Note: the PDK is modified. The flow below ran on ASAP7 with modified .lib files, in which the cells' delays, pin capacitances and power were randomly rescaled. The results are therefore not those of the original ASAP7. The other PDK files (.lef, .gds, wire RC) are unchanged.

[src/rtl/conv_bcd_pkg.sv]
// Shared types and constants for the sequential binary-to-BCD converter.
// The power-of-ten helper backs the elaboration-time sizing check of the top.
package conv_bcd_pkg;

    typedef enum logic [1:0] {
        OCIOSO   = 2'd0,
        CONVERTE = 2'd1,
        FIM      = 2'd2
    } estado_t;

    localparam int N_BITS_PADRAO    = 8;
    localparam int N_DIGITOS_PADRAO = 3;
    localparam int LARGURA_DIGITO   = 4;

    function automatic longint unsigned pot10(input int n);
        longint unsigned acc;
        acc = 64'd1;
        for (int i = 0; i < n; i++) begin
            acc = acc * 64'd10;
        end
        return acc;
    endfunction

endpackage

[src/rtl/SomaMais3_Condicional.sv]
// Double-dabble digit correction: adds 3 to a BCD digit of 5 or more.
// The 4-bit result width drops the carry, which cannot occur for legal digits.
module SomaMais3_Condicional (
    input  logic [3:0] entrada,
    output logic [3:0] saida
);

    // Conditional add-3 on one digit
    always_comb begin
        if (entrada >= 4'd5) begin
            saida = entrada + 4'd3;
        end else begin
            saida = entrada;
        end
    end

endmodule

[src/rtl/conversor_bin_bcd_seq.sv]
// Sequential shift-and-add-3 binary-to-BCD converter, one bit per clock.
// The result register only updates on completion, so bcd never shows partial sums.
module conversor_bin_bcd_seq
    import conv_bcd_pkg::*;
#(
    parameter int N_BITS    = N_BITS_PADRAO,
    parameter int N_DIGITOS = N_DIGITOS_PADRAO
) (
    input  logic                                clk,
    input  logic                                rst,
    input  logic                                inicio,
    input  logic [N_BITS-1:0]                   entrada,
    output logic                                ocupado,
    output logic                                pronto,
    output logic [LARGURA_DIGITO*N_DIGITOS-1:0] bcd
);

    localparam int LB = LARGURA_DIGITO * N_DIGITOS;
    localparam int CW = $clog2(N_BITS + 1);

    if ((N_BITS < 2) || (N_BITS > 16)) begin : g_n_bits_invalido
        $error("conversor_bin_bcd_seq: N_BITS must be within 2..16");
    end
    if (pot10(N_DIGITOS) <= ((64'd1 << N_BITS) - 64'd1)) begin : g_digitos_insuficientes
        $error("conversor_bin_bcd_seq: N_DIGITOS too small for N_BITS");
    end

    estado_t            estado_r, proximo_s;
    logic [N_BITS-1:0]  binario_r;
    logic [LB-1:0]      scratch_r, ajustado_s, bcd_r;
    logic [CW-1:0]      contador_r;
    logic [LB+N_BITS-1:0] deslocado_s;
    logic               ocupado_r, pronto_r;
    logic               ocupado_prox_s, pronto_prox_s;
    logic               aceita_s, termina_s;

    for (genvar g = 0; g < N_DIGITOS; g++) begin : g_digito
        SomaMais3_Condicional u_soma (
            .entrada (scratch_r[g*LARGURA_DIGITO +: LARGURA_DIGITO]),
            .saida   (ajustado_s[g*LARGURA_DIGITO +: LARGURA_DIGITO])
        );
    end

    // Corrected digits and binary shift together, binary MSB entering the units digit
    assign deslocado_s = {ajustado_s, binario_r} << 32'd1;

    // State register
    always_ff @(posedge clk or posedge rst) begin
        if (rst) begin
            estado_r <= OCIOSO;
        end else begin
            estado_r <= proximo_s;
        end
    end

    // Next-state logic; output flags are derived from the next state and registered
    always_comb begin
        proximo_s = estado_r;
        aceita_s  = 1'b0;
        termina_s = 1'b0;
        case (estado_r)
            OCIOSO: begin
                if (inicio) begin
                    proximo_s = CONVERTE;
                    aceita_s  = 1'b1;
                end else begin
                    proximo_s = OCIOSO;
                end
            end
            CONVERTE: begin
                if (contador_r == CW'(1)) begin
                    proximo_s = FIM;
                    termina_s = 1'b1;
                end else begin
                    proximo_s = CONVERTE;
                end
            end
            FIM:     proximo_s = OCIOSO;
            default: proximo_s = OCIOSO;
        endcase
        ocupado_prox_s = (proximo_s == CONVERTE) || (proximo_s == FIM);
        pronto_prox_s  = (proximo_s == FIM);
    end

    // Datapath: capture, shift, count down, and latch the finished result
    always_ff @(posedge clk or posedge rst) begin
        if (rst) begin
            binario_r  <= '0;
            scratch_r  <= '0;
            contador_r <= '0;
            bcd_r      <= '0;
            ocupado_r  <= 1'b0;
            pronto_r   <= 1'b0;
        end else begin
            ocupado_r <= ocupado_prox_s;
            pronto_r  <= pronto_prox_s;
            if (aceita_s) begin
                binario_r  <= entrada;
                scratch_r  <= '0;
                contador_r <= CW'(N_BITS);
            end else if (estado_r == CONVERTE) begin
                scratch_r  <= deslocado_s[LB+N_BITS-1:N_BITS];
                binario_r  <= deslocado_s[N_BITS-1:0];
                contador_r <= contador_r - CW'(1);
                if (termina_s) begin
                    bcd_r <= deslocado_s[LB+N_BITS-1:N_BITS];
                end
            end
        end
    end

    assign ocupado = ocupado_r;
    assign pronto  = pronto_r;
    assign bcd     = bcd_r;

endmodule

[config.mk]
export PLATFORM = asap7
export DESIGN_NAME = conversor_bin_bcd_seq
export DESIGN_NICKNAME = d
export VERILOG_FILES = /design/src/rtl/conv_bcd_pkg.sv /design/src/rtl/SomaMais3_Condicional.sv /design/src/rtl/conversor_bin_bcd_seq.sv
export SDC_FILE = /design/constraint.sdc
export NUM_CORES = 1
export LEC_CHECK = 0
export BUFFER_PORTS_ARGS = -buffer_cell BUFx2_ASAP7_75t_R
export CORE_AREA = 1 1 8.5 8.7
export CORNER = WC
export DETAILED_ROUTE_END_ITERATION = 16
export DIE_AREA = 0 0 9.5 9.7
export HOLD_SLACK_MARGIN = 2.0
export PLACE_DENSITY = 0.81
export SETUP_SLACK_MARGIN = 10.0
export SLEW_MARGIN = 0
export SYNTH_ARGS = -nofsm -noshare
export SYNTH_HDL_FRONTEND = slang
export SYNTH_SLANG_ARGS = --single-unit
export WC_NLDM_LIB_FILES = /design/modified/asap7sc7p5t_AO_RVT_SS_nldm_211120.lib /design/modified/asap7sc7p5t_INVBUF_RVT_SS_nldm_220122.lib /design/modified/asap7sc7p5t_OA_RVT_SS_nldm_211120.lib /design/modified/asap7sc7p5t_SIMPLE_RVT_SS_nldm_211120.lib /design/modified/asap7sc7p5t_SEQ_RVT_SS_nldm_220123.lib
[constraint.sdc]
# times in ps, capacitances in fF
create_clock -name clk -period 610 [get_ports clk]
set_input_delay 91.5 -clock clk [delete_from_list [all_inputs] [get_ports clk]]
set_output_delay 91.5 -clock clk [all_outputs]
set_load 0.5 [all_outputs]
[asap7_excerpts/config.mk]
# Excerpt of asap7/config.mk
# A value set with ?= is a default, which the design's own settings replace.
export DONT_USE_CELLS          = *x1p*_ASAP7* *xp*_ASAP7*
export DONT_USE_CELLS          += SDF* ICG*
export PLACE_DENSITY ?= 0.60
export MIN_ROUTING_LAYER       ?= M2
export MIN_CLK_ROUTING_LAYER   ?= M4
export MAX_ROUTING_LAYER       ?= M7
[asap7_excerpts/tech.lef]
# Excerpt of asap7/lef/asap7_tech_1x_201209.lef
LAYER M1
  TYPE ROUTING ;
  DIRECTION VERTICAL ;
  PITCH 0.036 ;
  WIDTH 0.018 ;
END M1
LAYER M2
  TYPE ROUTING ;
  DIRECTION HORIZONTAL ;
  WIDTH 0.018 ;
  PITCH 0.045 0.036 ;
END M2
LAYER M3
  TYPE ROUTING ;
  DIRECTION VERTICAL ;
  PITCH 0.036 ;
  WIDTH 0.018 ;
END M3
LAYER M4
  TYPE ROUTING ;
  DIRECTION HORIZONTAL ;
  PITCH 0.048 ;
  WIDTH 0.024 ;
END M4
LAYER M5
  TYPE ROUTING ;
  DIRECTION VERTICAL ;
  PITCH 0.048 ;
  WIDTH 0.024 ;
END M5
LAYER M6
  TYPE ROUTING ;
  DIRECTION HORIZONTAL ;
  PITCH 0.064 ;
  WIDTH 0.032 ;
END M6
LAYER M7
  TYPE ROUTING ;
  DIRECTION VERTICAL ;
  PITCH 0.064 ;
  WIDTH 0.032 ;
  TYPE ROUTING ;
  DIRECTION VERTICAL ;
END M7
# Excerpt of asap7/lef/asap7sc7p5t_28_R_1x_220121a.lef
SITE asap7sc7p5t
  CLASS CORE ;
  SIZE 0.054 BY 0.270 ;
END asap7sc7p5t
[asap7_excerpts/setRC.tcl]
# Excerpt of asap7/setRC.tcl
# Resistance in kohm and capacitance in fF, per um of wire. Final timing uses extracted values instead.
set_layer_rc -layer M2 -resistance 4.62311E-02 -capacitance 1.84542E-01
set_layer_rc -layer M3 -resistance 3.63251E-02 -capacitance 1.53955E-01
set_layer_rc -layer M4 -resistance 2.03083E-02 -capacitance 1.89434E-01
set_layer_rc -layer M5 -resistance 1.93005E-02 -capacitance 1.71593E-01
set_layer_rc -layer M6 -resistance 1.18619E-02 -capacitance 1.76146E-01
set_layer_rc -layer M7 -resistance 1.25311E-02 -capacitance 1.47030E-01
set_wire_rc -signal -resistance 3.23151E-02 -capacitance 1.73323E-01
set_wire_rc -clock -resistance 5.13971E-02 -capacitance 1.44549E-01
[asap7_excerpts/modified/cells.lib]
/* Modified .lib (not the original ASAP7 values) */
/* An excerpt, not the whole library; the values are the modified ones that the flow read. Cells:
   for some kinds of gate, the type with the most total area after synthesis of run 1. It also
   covers part of the worst setup path after layout of run 1. Delay tables are given for some arcs
   of that path, cut to the rows and columns near its slews and loads. Of an arc's conditions, only
   those that set its delay on the path are kept. The other tables are samples, cut to their first
   index points. All files have the units and conditions of the first. Everything else is left out.
   */
/* /design/modified/asap7sc7p5t_AO_RVT_SS_nldm_211120.lib (modified) */
library (asap7sc7p5t_AO_RVT_SS_nldm_211120) {
  delay_model : table_lookup;
  capacitive_load_unit (1,ff);
  leakage_power_unit : "1pW";
  time_unit : "1ps";
  voltage_unit : "1V";
  input_threshold_pct_fall : 50;
  input_threshold_pct_rise : 50;
  nom_voltage : 0.63;
  output_threshold_pct_fall : 50;
  output_threshold_pct_rise : 50;
  slew_lower_threshold_pct_fall : 10;
  slew_lower_threshold_pct_rise : 10;
  slew_upper_threshold_pct_fall : 90;
  slew_upper_threshold_pct_rise : 90;
  lu_table_template (delay_template_7x7_x1) {
    variable_1 : input_net_transition;
    variable_2 : total_output_net_capacitance;
  }
  power_lut_template (power_template_7x7_x1) {
    variable_1 : input_transition_time;
    variable_2 : total_output_net_capacitance;
  }
  cell (AO21x1_ASAP7_75t_R) {
    area : 0.08748;
    leakage_power () {
      value : 1340.28;
    }
    pin (Y) {
      direction : output;
      function : "(A1 * A2) + (B)";
      max_capacitance : 46.08;
      internal_power () {
        related_pin : "B";
        when : "(!A1 * !A2)";
        rise_power (power_template_7x7_x1) {
          index_1 ("5, 10, 20");
          index_2 ("0.72, 1.44");
          values ( \
            "0.0619255, 0.063957", \
            "0.0601318, 0.0622418", \
            "0.0568337, 0.0587007" \
          );
        }
      }
    }
    pin (A1) {
      direction : input;
      capacitance : 0.668858;
    }
    pin (A2) {
      direction : input;
      capacitance : 0.686728;
    }
    pin (B) {
      direction : input;
      capacitance : 0.687883;
    }
  }
  cell (AO21x2_ASAP7_75t_R) {
    area : 0.10206;
    pin (Y) {
      direction : output;
      function : "(A1 * A2) + (B)";
      max_capacitance : 92.16;
      timing () {
        related_pin : "B";
        timing_sense : positive_unate;
        timing_type : combinational;
        when : "(!A1 * A2)";
        cell_rise (delay_template_7x7_x1) {
          index_1 ("5, 10, 20");
          index_2 ("1.44, 2.88");
          values ( \
            "14.4247, 17.7923", \
            "15.6321, 18.9726", \
            "17.9899, 21.3475" \
          );
        }
      }
    }
    pin (A1) {
      direction : input;
      capacitance : 0.669439;
    }
    pin (A2) {
      direction : input;
      capacitance : 0.688592;
    }
    pin (B) {
      direction : input;
      capacitance : 0.689374;
    }
  }
}
/* /design/modified/asap7sc7p5t_INVBUF_RVT_SS_nldm_220122.lib (modified) */
library (asap7sc7p5t_INVBUF_RVT_SS_nldm_211120) {
  lu_table_template (delay_template_7x7_x1) {
    variable_1 : input_net_transition;
    variable_2 : total_output_net_capacitance;
  }
  power_lut_template (power_template_7x7_x1) {
    variable_1 : input_transition_time;
    variable_2 : total_output_net_capacitance;
  }
  cell (BUFx2_ASAP7_75t_R) {
    area : 0.0729;
    leakage_power () {
      value : 1471;
    }
    pin (Y) {
      direction : output;
      function : "A";
      max_capacitance : 92.16;
      timing () {
        related_pin : "A";
        timing_sense : positive_unate;
        timing_type : combinational;
        cell_rise (delay_template_7x7_x1) {
          index_1 ("5, 10");
          index_2 ("1.44, 2.88, 5.76");
          values ( \
            "13.912, 16.9317, 22.4383", \
            "14.9934, 18.0266, 23.4765" \
          );
        }
      }
    }
    pin (A) {
      direction : input;
      capacitance : 0.49637;
    }
  }
  cell (INVx1_ASAP7_75t_R) {
    area : 0.04374;
    leakage_power () {
      value : 558.655;
    }
    pin (Y) {
      direction : output;
      function : "!A";
      max_capacitance : 46.08;
      internal_power () {
        related_pin : "A";
        rise_power (power_template_7x7_x1) {
          index_1 ("5, 10");
          index_2 ("0.72, 1.44");
          values ( \
            "0.113137, 0.114883", \
            "0.109902, 0.112392" \
          );
        }
      }
    }
    pin (A) {
      direction : input;
      capacitance : 0.775546;
    }
  }
  cell (INVx3_ASAP7_75t_R) {
    area : 0.0729;
    pin (Y) {
      direction : output;
      function : "!A";
      max_capacitance : 92.16;
      timing () {
        related_pin : "A";
        timing_sense : negative_unate;
        timing_type : combinational;
        cell_rise (delay_template_7x7_x1) {
          index_1 ("40, 80, 160");
          index_2 ("11.52, 23.04");
          values ( \
            "31.592, 49.7465", \
            "42.1725, 60.9437", \
            "57.1995, 82.0394" \
          );
        }
      }
    }
    pin (A) {
      direction : input;
      capacitance : 2.20051;
    }
  }
}
/* /design/modified/asap7sc7p5t_OA_RVT_SS_nldm_211120.lib (modified) */
library (asap7sc7p5t_OA_RVT_SS_nldm_211120) {
  lu_table_template (delay_template_7x7_x1) {
    variable_1 : input_net_transition;
    variable_2 : total_output_net_capacitance;
  }
  cell (OAI22x1_ASAP7_75t_R) {
    area : 0.1458;
    leakage_power () {
      value : 1782.76;
    }
    pin (Y) {
      direction : output;
      function : "(!A1 * !A2) + (!B1 * !B2)";
      max_capacitance : 46.08;
      timing () {
        related_pin : "A1";
        timing_sense : negative_unate;
        timing_type : combinational;
        cell_rise (delay_template_7x7_x1) {
          index_1 ("5, 10");
          index_2 ("0.72, 1.44, 2.88");
          values ( \
            "13.3852, 17.5274, 25.6403", \
            "14.4224, 18.6096, 26.7828" \
          );
        }
      }
    }
    pin (A1) {
      direction : input;
      capacitance : 1.36119;
    }
    pin (A2) {
      direction : input;
      capacitance : 1.55221;
    }
    pin (B1) {
      direction : input;
      capacitance : 1.24224;
    }
    pin (B2) {
      direction : input;
      capacitance : 1.43309;
    }
  }
}
/* /design/modified/asap7sc7p5t_SIMPLE_RVT_SS_nldm_211120.lib (modified) */
library (asap7sc7p5t_SIMPLE_RVT_SS_nldm_211120) {
  lu_table_template (delay_template_7x7_x1) {
    variable_1 : input_net_transition;
    variable_2 : total_output_net_capacitance;
  }
  cell (AND2x4_ASAP7_75t_R) {
    area : 0.1458;
    pin (Y) {
      direction : output;
      function : "(A * B)";
      max_capacitance : 184.32;
      timing () {
        related_pin : "A";
        timing_sense : positive_unate;
        timing_type : combinational;
        cell_rise (delay_template_7x7_x1) {
          index_1 ("20, 40, 80");
          index_2 ("2.88, 5.76");
          values ( \
            "23.5534, 27.7628", \
            "27.1609, 31.3722", \
            "32.6309, 36.9776" \
          );
        }
      }
    }
    pin (A) {
      direction : input;
      capacitance : 1.06715;
    }
    pin (B) {
      direction : input;
      capacitance : 1.02466;
    }
  }
  cell (AND3x1_ASAP7_75t_R) {
    area : 0.08748;
    leakage_power () {
      value : 1221.32;
    }
    pin (Y) {
      direction : output;
      function : "(A * B * C)";
      max_capacitance : 46.08;
    }
    pin (A) {
      direction : input;
      capacitance : 0.614508;
    }
    pin (B) {
      direction : input;
      capacitance : 0.572469;
    }
    pin (C) {
      direction : input;
      capacitance : 0.571584;
    }
  }
  cell (NAND2x1_ASAP7_75t_R) {
    area : 0.08748;
    leakage_power () {
      value : 989.303;
    }
    pin (Y) {
      direction : output;
      function : "(!A) + (!B)";
      max_capacitance : 46.08;
      timing () {
        related_pin : "A";
        timing_sense : negative_unate;
        timing_type : combinational;
        cell_rise (delay_template_7x7_x1) {
          index_1 ("5, 10, 20");
          index_2 ("0.72, 1.44");
          values ( \
            "13.8885, 18.2924", \
            "15.414, 19.8557", \
            "18.6964, 23.1111" \
          );
        }
      }
    }
    pin (A) {
      direction : input;
      capacitance : 1.3596;
    }
    pin (B) {
      direction : input;
      capacitance : 1.35893;
    }
  }
  cell (NOR2x1_ASAP7_75t_R) {
    area : 0.08748;
    leakage_power () {
      value : 1054.97;
    }
    pin (Y) {
      direction : output;
      function : "(!A * !B)";
      max_capacitance : 46.08;
      timing () {
        related_pin : "A";
        timing_sense : negative_unate;
        timing_type : combinational;
        cell_rise (delay_template_7x7_x1) {
          index_1 ("5, 10, 20");
          index_2 ("0.72, 1.44, 2.88");
          values ( \
            "14.7814, 19.7105, 29.4611", \
            "16.5114, 21.4771, 31.2678", \
            "19.5063, 24.5091, 34.3594" \
          );
        }
      }
    }
    pin (A) {
      direction : input;
      capacitance : 0.940205;
    }
    pin (B) {
      direction : input;
      capacitance : 0.955654;
    }
  }
  cell (OR2x2_ASAP7_75t_R) {
    area : 0.08748;
    leakage_power () {
      value : 1218.66;
    }
    pin (Y) {
      direction : output;
      function : "(A) + (B)";
      max_capacitance : 92.16;
    }
    pin (A) {
      direction : input;
      capacitance : 0.539259;
    }
    pin (B) {
      direction : input;
      capacitance : 0.554976;
    }
  }
  cell (OR5x2_ASAP7_75t_R) {
    area : 0.13122;
    pin (Y) {
      direction : output;
      function : "(A) + (B) + (C) + (D) + (E)";
      max_capacitance : 92.16;
      timing () {
        related_pin : "D";
        timing_sense : positive_unate;
        timing_type : combinational;
        cell_fall (delay_template_7x7_x1) {
          index_1 ("80, 160, 320");
          index_2 ("11.52, 23.04, 46.08");
          values ( \
            "123.044, 152.305, 204.516", \
            "131.625, 161.026, 213.385", \
            "144.113, 174.386, 227.211" \
          );
        }
      }
    }
    pin (A) {
      direction : input;
      capacitance : 0.549911;
    }
    pin (B) {
      direction : input;
      capacitance : 0.492563;
    }
    pin (C) {
      direction : input;
      capacitance : 0.49068;
    }
    pin (D) {
      direction : input;
      capacitance : 0.493352;
    }
    pin (E) {
      direction : input;
      capacitance : 0.536394;
    }
  }
  cell (TIEHIx1_ASAP7_75t_R) {
    area : 0.04374;
    leakage_power () {
      value : 0.767394;
    }
    pin (H) {
      direction : output;
      function : "1";
    }
  }
  cell (XNOR2x2_ASAP7_75t_R) {
    area : 0.16038;
    leakage_power () {
      value : 3181.56;
    }
    pin (Y) {
      direction : output;
      function : "(A * B) + (!A * !B)";
      max_capacitance : 92.16;
      timing () {
        related_pin : "A";
        timing_sense : positive_unate;
        timing_type : combinational;
        when : "B";
        cell_rise (delay_template_7x7_x1) {
          index_1 ("5, 10, 20");
          index_2 ("1.44, 2.88, 5.76");
          values ( \
            "30.2923, 35.8828, 45.5422", \
            "31.5495, 37.1419, 46.8022", \
            "34.0272, 39.6094, 49.2727" \
          );
        }
      }
    }
    pin (A) {
      direction : input;
      capacitance : 1.29916;
    }
    pin (B) {
      direction : input;
      capacitance : 1.23666;
    }
  }
}
/* /design/modified/asap7sc7p5t_SEQ_RVT_SS_nldm_220123.lib (modified) */
library (asap7sc7p5t_SEQ_RVT_SS_nldm_220123) {
  lu_table_template (delay_template_7x7) {
    variable_1 : input_net_transition;
    variable_2 : total_output_net_capacitance;
  }
  power_lut_template (passive_power_template_7x1) {
    variable_1 : input_transition_time;
  }
  cell (DFFASRHQNx1_ASAP7_75t_R) {
    area : 0.37908;
    leakage_power () {
      value : 2162.37;
    }
    pin (QN) {
      direction : output;
      function : "IQN";
      max_capacitance : 46.08;
      timing () {
        related_pin : "CLK";
        timing_sense : non_unate;
        timing_type : rising_edge;
        cell_fall (delay_template_7x7) {
          index_1 ("20, 40");
          index_2 ("5.76, 11.52");
          values ( \
            "114.381, 143.141", \
            "120.453, 149.244" \
          );
        }
      }
    }
    pin (CLK) {
      direction : input;
      capacitance : 0.499079;
      internal_power () {
        when : "(!D * !RESETN * !SETN * !QN)";
        rise_power (passive_power_template_7x1) {
          index_1 ("5, 10, 20");
          values ( \
            "0.284439, 0.282333, 0.278996" \
          );
        }
      }
    }
    pin (D) {
      direction : input;
      capacitance : 0.606983;
    }
    pin (RESETN) {
      direction : input;
      capacitance : 0.809629;
    }
    pin (SETN) {
      direction : input;
      capacitance : 1.18037;
    }
    ff (IQN,IQNN) {
      clear : "!SETN";
      clocked_on : "CLK";
      next_state : "!D";
      preset : "!RESETN";
    }
  }
}
(results with the modified .lib)
== Use of the excerpt's cells after synthesis of run 1 ==
Cells by type
  DFFASRHQNx1: number 39, area of all instances 14.784 um2
  AO21x1: number 20, area of all instances 1.750 um2
  INVx1: number 35, area of all instances 1.531 um2
  AND3x1: number 11, area of all instances 0.962 um2
  BUFx2: number 13, area of all instances 0.948 um2
  NAND2x1: number 10, area of all instances 0.875 um2
  OAI22x1: number 6, area of all instances 0.875 um2
  AND2x4: number 3, area of all instances 0.437 um2
  XNOR2x2: number 2, area of all instances 0.321 um2
  NOR2x1: number 3, area of all instances 0.262 um2
  OR2x2: number 3, area of all instances 0.262 um2
  AO21x2: number 2, area of all instances 0.204 um2
  OR5x2: number 1, area of all instances 0.131 um2
  INVx3: number 1, area of all instances 0.073 um2
  TIEHIx1: number 1, area of all instances 0.044 um2
  types not in the excerpt (17): number 57, area of all instances 6.503 um2
  total: number 207, area of all instances 29.962 um2

== Slew, load and delay along the final worst setup path of run 1 ==
Extracted parasitics: loads include the wires, and delays are computed at the effective capacitance, not at the whole load.
Start of the path
  path kind: flip-flop to flip-flop
  launch clock arrival: 43.7 ps
Arc by arc
  DFFASRHQNx1: arc CLK to QN, edges rise to fall, input wire delay 0.0 ps, slew at the input 33.3 ps, load capacitance 9.07 fF, arc delay 134.2 ps
  OR5x2: arc D to Y, edges fall to fall, input wire delay 0.5 ps, slew at the input 109.3 ps, load capacitance 14.81 fF, arc delay 133.4 ps
  INVx3: arc A to Y, edges fall to rise, input wire delay 3.1 ps, slew at the input 95.4 ps, load capacitance 13.66 fF, arc delay 48.2 ps
  AND2x4: arc A to Y, edges rise to rise, input wire delay 0.8 ps, slew at the input 64.6 ps, load capacitance 0.86 fF, arc delay 27.5 ps
  AO21x2: arc B to Y, edges rise to rise, input wire delay 0.1 ps, slew at the input 9.4 ps, load capacitance 0.64 fF, arc delay 13.6 ps
End of the path
  arrival time: 405.2 ps
  data required time: 628.9 ps
  slack: 223.8 ps

(results with the modified .lib)
==> results of run 1 <==
## how the worst max path moves through the flow
stage | from | endpoint | cells past startpoint
after floorplan | contador_r[2]$_DFFE_PP0P_ | bcd[4]$_DFFE_PP0P_ | 6
after global placement | estado_r[0]$_DFF_PP0_ | bcd[4]$_DFFE_PP0P_ | 4
after detailed placement | estado_r[0]$_DFF_PP0_ | bcd[4]$_DFFE_PP0P_ | 4
after CTS | estado_r[0]$_DFF_PP0_ | bcd[4]$_DFFE_PP0P_ | 4
after global routing | estado_r[0]$_DFF_PP0_ | bcd[11]$_DFFE_PP0P_ | 4
final | estado_r[0]$_DFF_PP0_ | bcd[4]$_DFFE_PP0P_ | 4
## state kept, by name (all words and copies together) (netlist names)
name,count
ocupado,1
bcd,12
estado_r,2
contador_r,4
scratch_r,12
binario_r,8
## layout make-up
type                            count  share of cell area, %
Sequential cell                    39                  43.06
Multi-Input combinational cell    112                  34.52
Timing Repair Buffer               26                  5.605
Inverter                           38                  5.053
Tie cell                           39                  4.968
Tap cell                           56                  4.756
Clock buffer                        8                  2.038
## power by group through the flow
stage	clock, W	combinational (W)	sequential [W]
finish	0.0000327	0.000141	0.000164
global route	0.0000349	0.000150	0.000167
CTS	0.0000332	0.000142	0.000164
detailed placement	0	0.000142	0.000166
global placement	0	0.000140	0.000166
floorplan	0	0.000141	0.000150
## placed cells by master (no fill, tap or decap), types with 7 or more instances in the layout
master and count:
AND2x2 7, AND3x1 11, AO21x1 20, AOI21x1 9
BUFx2 29, DFFASRHQNx1 39, INVx1 34, NAND2x1 10
OA21x2 8, TIEHIx1 39
## metrics by stage
step	cell area [um^2]	utilization (%)	setup WS [ps]	hold slack (ps)	total power (W)
global route	34.34	60.95	214.8	52.49	0.0003512
finish	34.34	60.95	223.8	55.66	0.0003384
CTS	34.34	60.95	223.6	54.95	0.0003396
detailed placement	33.64	59.71	231.2	71.45	0.0003078
floorplan	31.62	-	305.1	69.19	0.0002910
global placement	33.64	59.71	233.4	70.79	0.0003058
## metal layers
metal | track usage (%) | up-vias | routed length (um)
M7 | 0 | - | 0
M6 | 0 | 0 | 0
M5 | 2.111 | 0 | 10
M4 | 2.793 | 15 | 52
M3 | 12.92 | 107 | 239
M2 | 16.39 | 1042 | 182
M1 | - | 749 | -
## worst max-delay path, cell delays in order (launching register included)
cell,delay [ps]
DFFASRHQNx1,134
OR5x2,133
INVx3,48
AND2x4,28
AO21x2,14
## logic make-up after synthesis
| kind of cell | count (synthesis) |
|---|---|
| other | 1 |
| flip-flops | 39 |
| buffers and inverters | 55 |
| XOR/XNOR | 3 |
| AO/OA/AOI/OAI | 65 |
| AND/OR/NAND/NOR | 44 |
==> flow_metrics.tcl, run 1 <==
set metrics [dict create \
    unrepaired_setup_endpoints_after_global_routing "false" \
    worst_r2r_startpoint "estado_r[0]$_DFF_PP0_" \
    number_of_nets_with_antenna_violations_after_routing 0 \
    worstMarginPinSlew_ps 213.7 \
    cap_viol_max_count 0 \
    clock_pin_transition_on_the_worst_setup_and_hold_timing_paths_ps 33 \
    report.final.setup_viol 0 \
    synthMostInstantiatedCell "DFFASRHQNx1" \
    tritoncts "done" \
    p_sw_w 0.0001341 \
    power-per-cell-area_mw_per_mm2 9855 \
    hpwl_um 352 \
    worstRegToRegCells 4 \
    synth-seq-cells 39 \
    tritoncts.num_buffers 5 \
    gp_congestion 0.5132 \
    post_detailed_route_drc_marker_count 0 \
    nNetsFinal 272 \
    layout-drive-gt1-share_pct 27.10 \
    max_freq_mhz 2589 \
    antennaDiodeCount 0 \
    syn_area_um2 29.96 \
    synth_adder_area_share_pct 0 \
    worstHoldEndpoint "binario_r[0]$_DFFE_PP0P_" \
    ys_types 32 \
    aggregate_negative_setup_slack_ps 0 \
    cp-start-kind "flop" \
    irDropWorstVdd_mv 2.006 \
    yosys.area.top_type_share_pct 49.34 \
    drt-pass1-iter-count 4 \
    pin_count_of_the_biggest_net_entering_global_routing 40 \
    clkLatencyLatePin_ps 44 \
    ioPinCount 25 \
    yosys_warnings 1 \
    synthXorXnorAreaFrac_pct 1.606 \
    final_cells 318 \
    routed_wirelength_um 484 \
    compound_gate_portion_of_the_synthesized_area_pct 24.09 \
    htree_levels 2 \
    critical_path_class "flop to flop" \
    placementRows 28 \
    yosys-top-cells-area "DFFASRHQNx1 49%, AO21x1 5.8%, INVx1 5.1%, AOI21x1 3.5%, AND3x1 3.2%" \
    cp.required_ps 629 \
    route.detailed.wl_per_inst_um 1.522 \
    crit_arrival_ps 405 \
    fillers 310 \
    first_global_vias 1738 \
    grt_first_pass_wirelength_um 825 \
    synth.avg_cell_area_um2 0.1447 \
    dominant_register_cell_in_the_synthesized_netlist "DFFASRHQNx1" \
    worst_r2r_endpoint "bcd[4]$_DFFE_PP0P_" \
    clockBufferDepth 2 \
    pwr-share-clk_pct 9.7 \
    netlist.top_cell.by_area "DFFASRHQNx1" \
    placedCellCount 310 \
    layout.area.seq_um2 14.78 \
    yosysSeqAreaShare_pct 49.34 \
    grt.overflow.total 0 \
    initialDrtViolationCount 23 \
    grt_usage_pct 6.928 \
    timing.critical_path.to_type "flop" \
    routed-via-count 1913 \
    portBuffers 24 \
    holdBufCountCts 0 \
    max_slew_margin_pct 33.20 \
    slew_violations 0 \
    switching_share_pct 39.63 \
    cts.repair_timing.setup_buffer_count 0 \
    cts_repair_resize_count 0 \
    ff2ff_setup_slack_ps 224 \
    simple_gate_share_of_the_synthesized_area_pct 13.87 \
    ys_async_sr_fraction_pct 100.0 \
    skew_ps 4.801 \
    power_leakage_nw 216.5 \
    synth.top_cells.by_count "39 x DFFASRHQNx1, 35 x INVx1, 20 x AO21x1" \
    power_frac_seq_pct 48.5 \
    floorplan.die_area_um2 92.15 \
    min_delay_path_depth 2 \
    die-width_um 9.500 \
    cts_root_buf "BUFx2" \
    p_comb_share_pct 41.8 \
    finalWorstPathRequiredPeriod_ps 386.2 \
    synthCells 207 \
    clock_sinks 39 \
    floorplan.initialDensity_pct 53.18 \
    critPathMaxFanout 13 \
    min-delay-start "entrada[0]" \
    core_um2 56.34 \
    synth_comb_area_leader "compound AO/OA/AOI/OAI gates" \
    flow.area_growth_from_synthesis_pct 14.60 \
    timing_hold_violations_final 0 \
    min_path_type "input pin to flop" \
    outcome "complete, no violations" \
    via_per_inst 6.016 \
    multi_input_comb_area_um2 11.85 \
    final.period_utilization_pct 63.32 \
    p_int_w 0.0002041 \
    dieHeight_um 9.700 \
]
No activity file was read; power rests on OpenSTA's default activity.
==> run 2, diff against run 1 <==
Settings changed: CORE_AREA 1 1 8.5 8.7 to 1 1 8.7 8.9, DIE_AREA 0 0 9.5 9.7 to 0 0 9.7 9.9, PLACE_DENSITY 0.81 to 0.8.
Clock period 610 ps to 350 ps, I/O delays scaled along.
(results with the modified .lib)
==> flow_metrics.tcl, run 2 (synthesis results as in run 1) <==
set metrics [dict create \
    report.power.total_w 0.0005943 \
    critPathMaxFanout 13 \
    drt-pass1-iter-count 3 \
    dieHeight_um 9.900 \
    initialDrtViolationCount 63 \
    layout.cells.most_common_list "39 x DFFASRHQNx1, 39 x TIEHIx1, 34 x INVx1" \
    unrepaired_setup_endpoints_after_global_routing "false" \
    slew_violations 0 \
    tritoncts "done" \
    hpwl_um 359.4 \
    aggregate_negative_setup_slack_ps 0 \
    report.final.setup_viol 0 \
    ioPinCount 25 \
    critical_path_class "flop to flop" \
    finalWorstPathRequiredPeriod_ps 330.9 \
    clockBufferDepth 2 \
    floorplan.initialDensity_pct 51.69 \
    cts_root_buf "BUFx2" \
    worstMarginPinSlew_ps 225.3 \
    min_path_type "input pin to flop" \
    max_slew_margin_pct 29.59 \
    power-per-cell-area_mw_per_mm2 17040 \
    die-width_um 9.700 \
    portBuffers 24 \
    cts_repair_resize_count 0 \
    skew_ps 5.057 \
    grt_usage_pct 6.703 \
    tritoncts.num_buffers 5 \
    layout.cell_area.non_filler_um2 34.88 \
    max_freq_mhz 3022 \
    power_leakage_nw 225.0 \
    place_area_um2 34.34 \
    clock_sinks 39 \
    crit_arrival_ps 349 \
    route.detailed.wl_per_inst_um 1.514 \
    flow.area_growth_from_synthesis_pct 16.40 \
    nNetsFinal 280 \
    number_of_nets_with_antenna_violations_after_routing 0 \
    floorplan.die_area_um2 96.03 \
    grt_first_pass_wirelength_um 829 \
    htree_levels 2 \
    antennaDiodeCount 0 \
    clkLatencyLatePin_ps 44 \
    outcome "complete, no violations" \
    timing.critical_path.to_type "flop" \
    holdBufCountCts 0 \
    gp_congestion 0.5207 \
    routed-via-count 1944 \
    final.period_utilization_pct 94.55 \
    timing_hold_violations_final 0 \
    core_um2 57.97 \
    cp.required_ps 368 \
    first_global_vias 1758 \
    cts.repair_timing.setup_buffer_count 0 \
    irDropWorstVdd_mv 3.688 \
    cap_viol_max_count 0 \
    placementRows 28 \
    routed_wirelength_um 492 \
    grt.overflow.total 0 \
    via_per_inst 5.982 \
    layout-drive-gt1-share_pct 29.00 \
    pin_count_of_the_biggest_net_entering_global_routing 40 \
    clock_pin_transition_on_the_worst_setup_and_hold_timing_paths_ps 31 \
    post_detailed_route_drc_marker_count 0 \
    cp-start-kind "flop" \
]
[run 2: through the flow]
stage                     cells  hold WS (ps)  setup slack (ps)  util (%)
after floorplan             245         54.39             45.10         -
after global placement      318         69.00             30.07     59.23
after detailed placement    318         70.04             25.52     59.23
after CTS                   325         17.37             18.68     60.16
after global routing        325         14.75             10.36     60.16
final                       325         18.49             19.08     60.16
[run 2: final cells by class]
cell class	count	area [um^2]
flip-flops and latches	39	14.78
multi-input cells	112	11.85
repair buffers	34	2.624
inverters	38	1.735
tie cells	39	1.706
clock inverters	1	0.05832
fillers	322	23.09
clock buffers	6	0.4811
well taps	56	1.633
[run 2: metal layers]
metal	global-route usage (%)	routed length (um)
M2	14.93	187
M3	13.37	249
M4	2.852	46
M5	1.627	8
M6	0	0
M7	0	0
[run 2: path summary, 6_finish.rpt]
path	to	slack, ps	startpoint	cells after the start
max	bcd[4]$_DFFE_PP0P_	19	contador_r[2]$_DFFE_PP0P_	5
min	binario_r[0]$_DFFE_PP0P_	18	entrada[0]	2
max reg2reg	bcd[4]$_DFFE_PP0P_	19	contador_r[2]$_DFFE_PP0P_	5
min reg2reg	bcd[1]$_DFFE_PP0P_	70	bcd[1]$_DFFE_PP0P_	1
max in group asynchronous	bcd[10]$_DFFE_PP0P_	246	rst	2
min in group asynchronous	scratch_r[5]$_DFFE_PP0P_	50	rst	2
[run 2: critical path, cell delays in order (launching register included)]
cell and delay [ps]:
DFFASRHQNx1 105, NAND2x2 20, OR5x2 98, INVx3 38, AND2x4 27, AO21x2 14
[run 2: report_power, final]
| group | internal [W] | switching, W | total [W] |
|---|---|---|---|
| combinational | 0.000118 | 0.000152 | 0.000271 |
| clock | 0.0000151 | 0.0000349 | 0.0000500 |
| sequential | 0.000225 | 0.0000487 | 0.000273 |
==> run 3, diff against run 2 <==
Settings changed: CORE_AREA 1 1 8.7 8.9 to 2 2 9.8 10, CTS_CLUSTER_DIAMETER from default to 30, DIE_AREA 0 0 9.7 9.9 to 0 0 11.8 12, PLACE_DENSITY 0.8 to 0.81, SYNTH_HIERARCHICAL from default to 1, SYNTH_MINIMUM_KEEP_SIZE from default to 0.
(results with the modified .lib)
==> flow_metrics.tcl, run 3 <==
set metrics [dict create \
    outcome "complete, no violations" \
    layout.cell_area.non_filler_um2 35.06 \
    layout.cells.most_common_list "39 x DFFASRHQNx1, 39 x TIEHIx1, 38 x INVx1" \
    max_slew_margin_pct 30.97 \
    htree_levels 2 \
    synthCells 214 \
    timing_hold_violations_final 0 \
    critical_path_class "flop to flop" \
    pin_count_of_the_biggest_net_entering_global_routing 40 \
    critPathBufInv 1 \
    worstSetupStartpoint "contador_r[1]$_DFFE_PP0P_" \
    critPathMaxFanout 13 \
    fillers 310 \
    placementRows 29 \
    cp.depth 4 \
    clock_pin_transition_on_the_worst_setup_and_hold_timing_paths_ps 32 \
    route.detailed.wl_per_inst_um 1.512 \
    floorplan.die_area_um2 141.6 \
    layout-drive-gt1-share_pct 33.58 \
    core_um2 60.46 \
    place_area_um2 34.44 \
    tritoncts.num_buffers 5 \
    min-delay-start "entrada[0]" \
    gp_congestion 0.5395 \
    ioPinCount 25 \
    routed-via-count 1998 \
    layout.area.seq_um2 14.78 \
    grt_first_pass_wirelength_um 852 \
    crit_path_end "bcd[2]$_DFFE_PP0P_" \
    first_global_vias 1821 \
    irDropWorstVdd_mv 3.539 \
    slew_violations 0 \
    worst_r2r_startpoint "contador_r[1]$_DFFE_PP0P_" \
    number_of_nets_with_antenna_violations_after_routing 0 \
    report.final.setup_viol 0 \
    crit_arrival_ps 338 \
    nNetsFinal 284 \
    cp-start-kind "flop" \
    cap_viol_max_count 0 \
    power_leakage_nw 215.5 \
    drt-pass1-iter-count 3 \
    flow.area_growth_from_synthesis_pct 14.47 \
    finalWorstPathRequiredPeriod_ps 320.0 \
    clockBufferDepth 2 \
    worstMarginPinSlew_ps 220.9 \
    cts_root_buf "BUFx2" \
    holdBufCountCts 0 \
    grt_usage_pct 4.484 \
    clkLatencyLatePin_ps 44 \
    grt.overflow.total 0 \
    routed_wirelength_um 502 \
    final.period_utilization_pct 91.42 \
    portBuffers 24 \
    cpPeakStageDelay_ps 103 \
    initialDrtViolationCount 36 \
    cts_repair_resize_count 0 \
    skew_ps 4.749 \
    cp.required_ps 368 \
    worst_r2r_endpoint "bcd[2]$_DFFE_PP0P_" \
    yosys_warnings 35 \
    min_path_type "input pin to flop" \
    aggregate_negative_setup_slack_ps 0 \
    dieHeight_um 12 \
    critical_path_cell_list "NAND2x1, OR5x1, INVx2, OA21x2" \
    tritoncts "done" \
    unrepaired_setup_endpoints_after_global_routing "false" \
    ff2ff_setup_slack_ps 30 \
    timing.critical_path.to_type "flop" \
    synth.avg_cell_area_um2 0.1431 \
    cpLargestDelayFamily "simple AND/OR/NAND/NOR gates" \
    post_detailed_route_drc_marker_count 0 \
    worstRegToRegCells 4 \
    clock_sinks 39 \
    multi_input_comb_area_um2 11.71 \
    max_freq_mhz 3125 \
    die-width_um 11.80 \
    antennaDiodeCount 0 \
    crit_slowest_cell "DFFASRHQNx1" \
    cts.repair_timing.setup_buffer_count 0 \
    power-per-cell-area_mw_per_mm2 17270 \
    hpwl_um 364.6 \
    floorplan.initialDensity_pct 50.66 \
    via_per_inst 6.018 \
    syn_area_um2 30.63 \
]
run 3: cell types whose count changed in the layout (fill, tap and decap cells not counted), sizes merged, moves of 3 or more:
cell,change
OR2,+9
AO21,-3
AO32,+6
OAI22,-6
INV,+9
OA21,+9
AOI21,-6
NOR2,+7
NAND2,-9
AND2,-9
run 3: metrics by stage:
stage	hold slack, ps	util (%)	std cells	power, W	worst slack, ps
6_report	16.93	57.99	332	0.0006055	30.04
5_1_grt	12.59	57.99	332	0.0006301	23.98
4_1_cts	15.07	57.99	332	0.0006093	32.44
3_5_place_dp	68.86	56.96	324	0.0005577	39.16
3_3_place_gp	69.73	56.96	324	0.0005520	42.86
2_1_floorplan	54.39	-	252	0.0005311	49.35
run 3: worst min path at each step:
stage / endpoint / slack (ps) / cells past startpoint
after floorplan: binario_r[0]$_DFFE_PP0P_ / 54 / 1
after global placement: binario_r[0]$_DFFE_PP0P_ / 70 / 2
after CTS: binario_r[0]$_DFFE_PP0P_ / 15 / 2
after detailed placement: binario_r[0]$_DFFE_PP0P_ / 69 / 2
after global routing: binario_r[0]$_DFFE_PP0P_ / 13 / 2
final: binario_r[0]$_DFFE_PP0P_ / 17 / 2
run 3: power breakdown:
part           internal (W)  switching, W
Sequential         0.000234     0.0000252
Clock             0.0000186     0.0000349
Combinational      0.000124      0.000168
Total              0.000377      0.000229
run 3: cell type report:
cell class	count	share of cell area, %
clock inverters	1	0.1663
inverters	47	6.237
clock buffers	7	1.622
multi-input cells	110	33.39
repair buffers	31	6.736
tie cells	39	4.865
flip-flops and latches	39	42.16
well taps	58	4.823
run 3: routing by layer:
| metal | GRT usage [%] | up-vias | wire, um |
|---|---|---|---|
| M1 | - | 777 | - |
| M6 | 0 | 0 | 0 |
| M3 | 8.891 | 103 | 254 |
| M4 | 2.359 | 16 | 52 |
| M7 | 0 | - | 0 |
| M5 | 1.043 | 0 | 8 |
| M2 | 9.620 | 1102 | 187 |
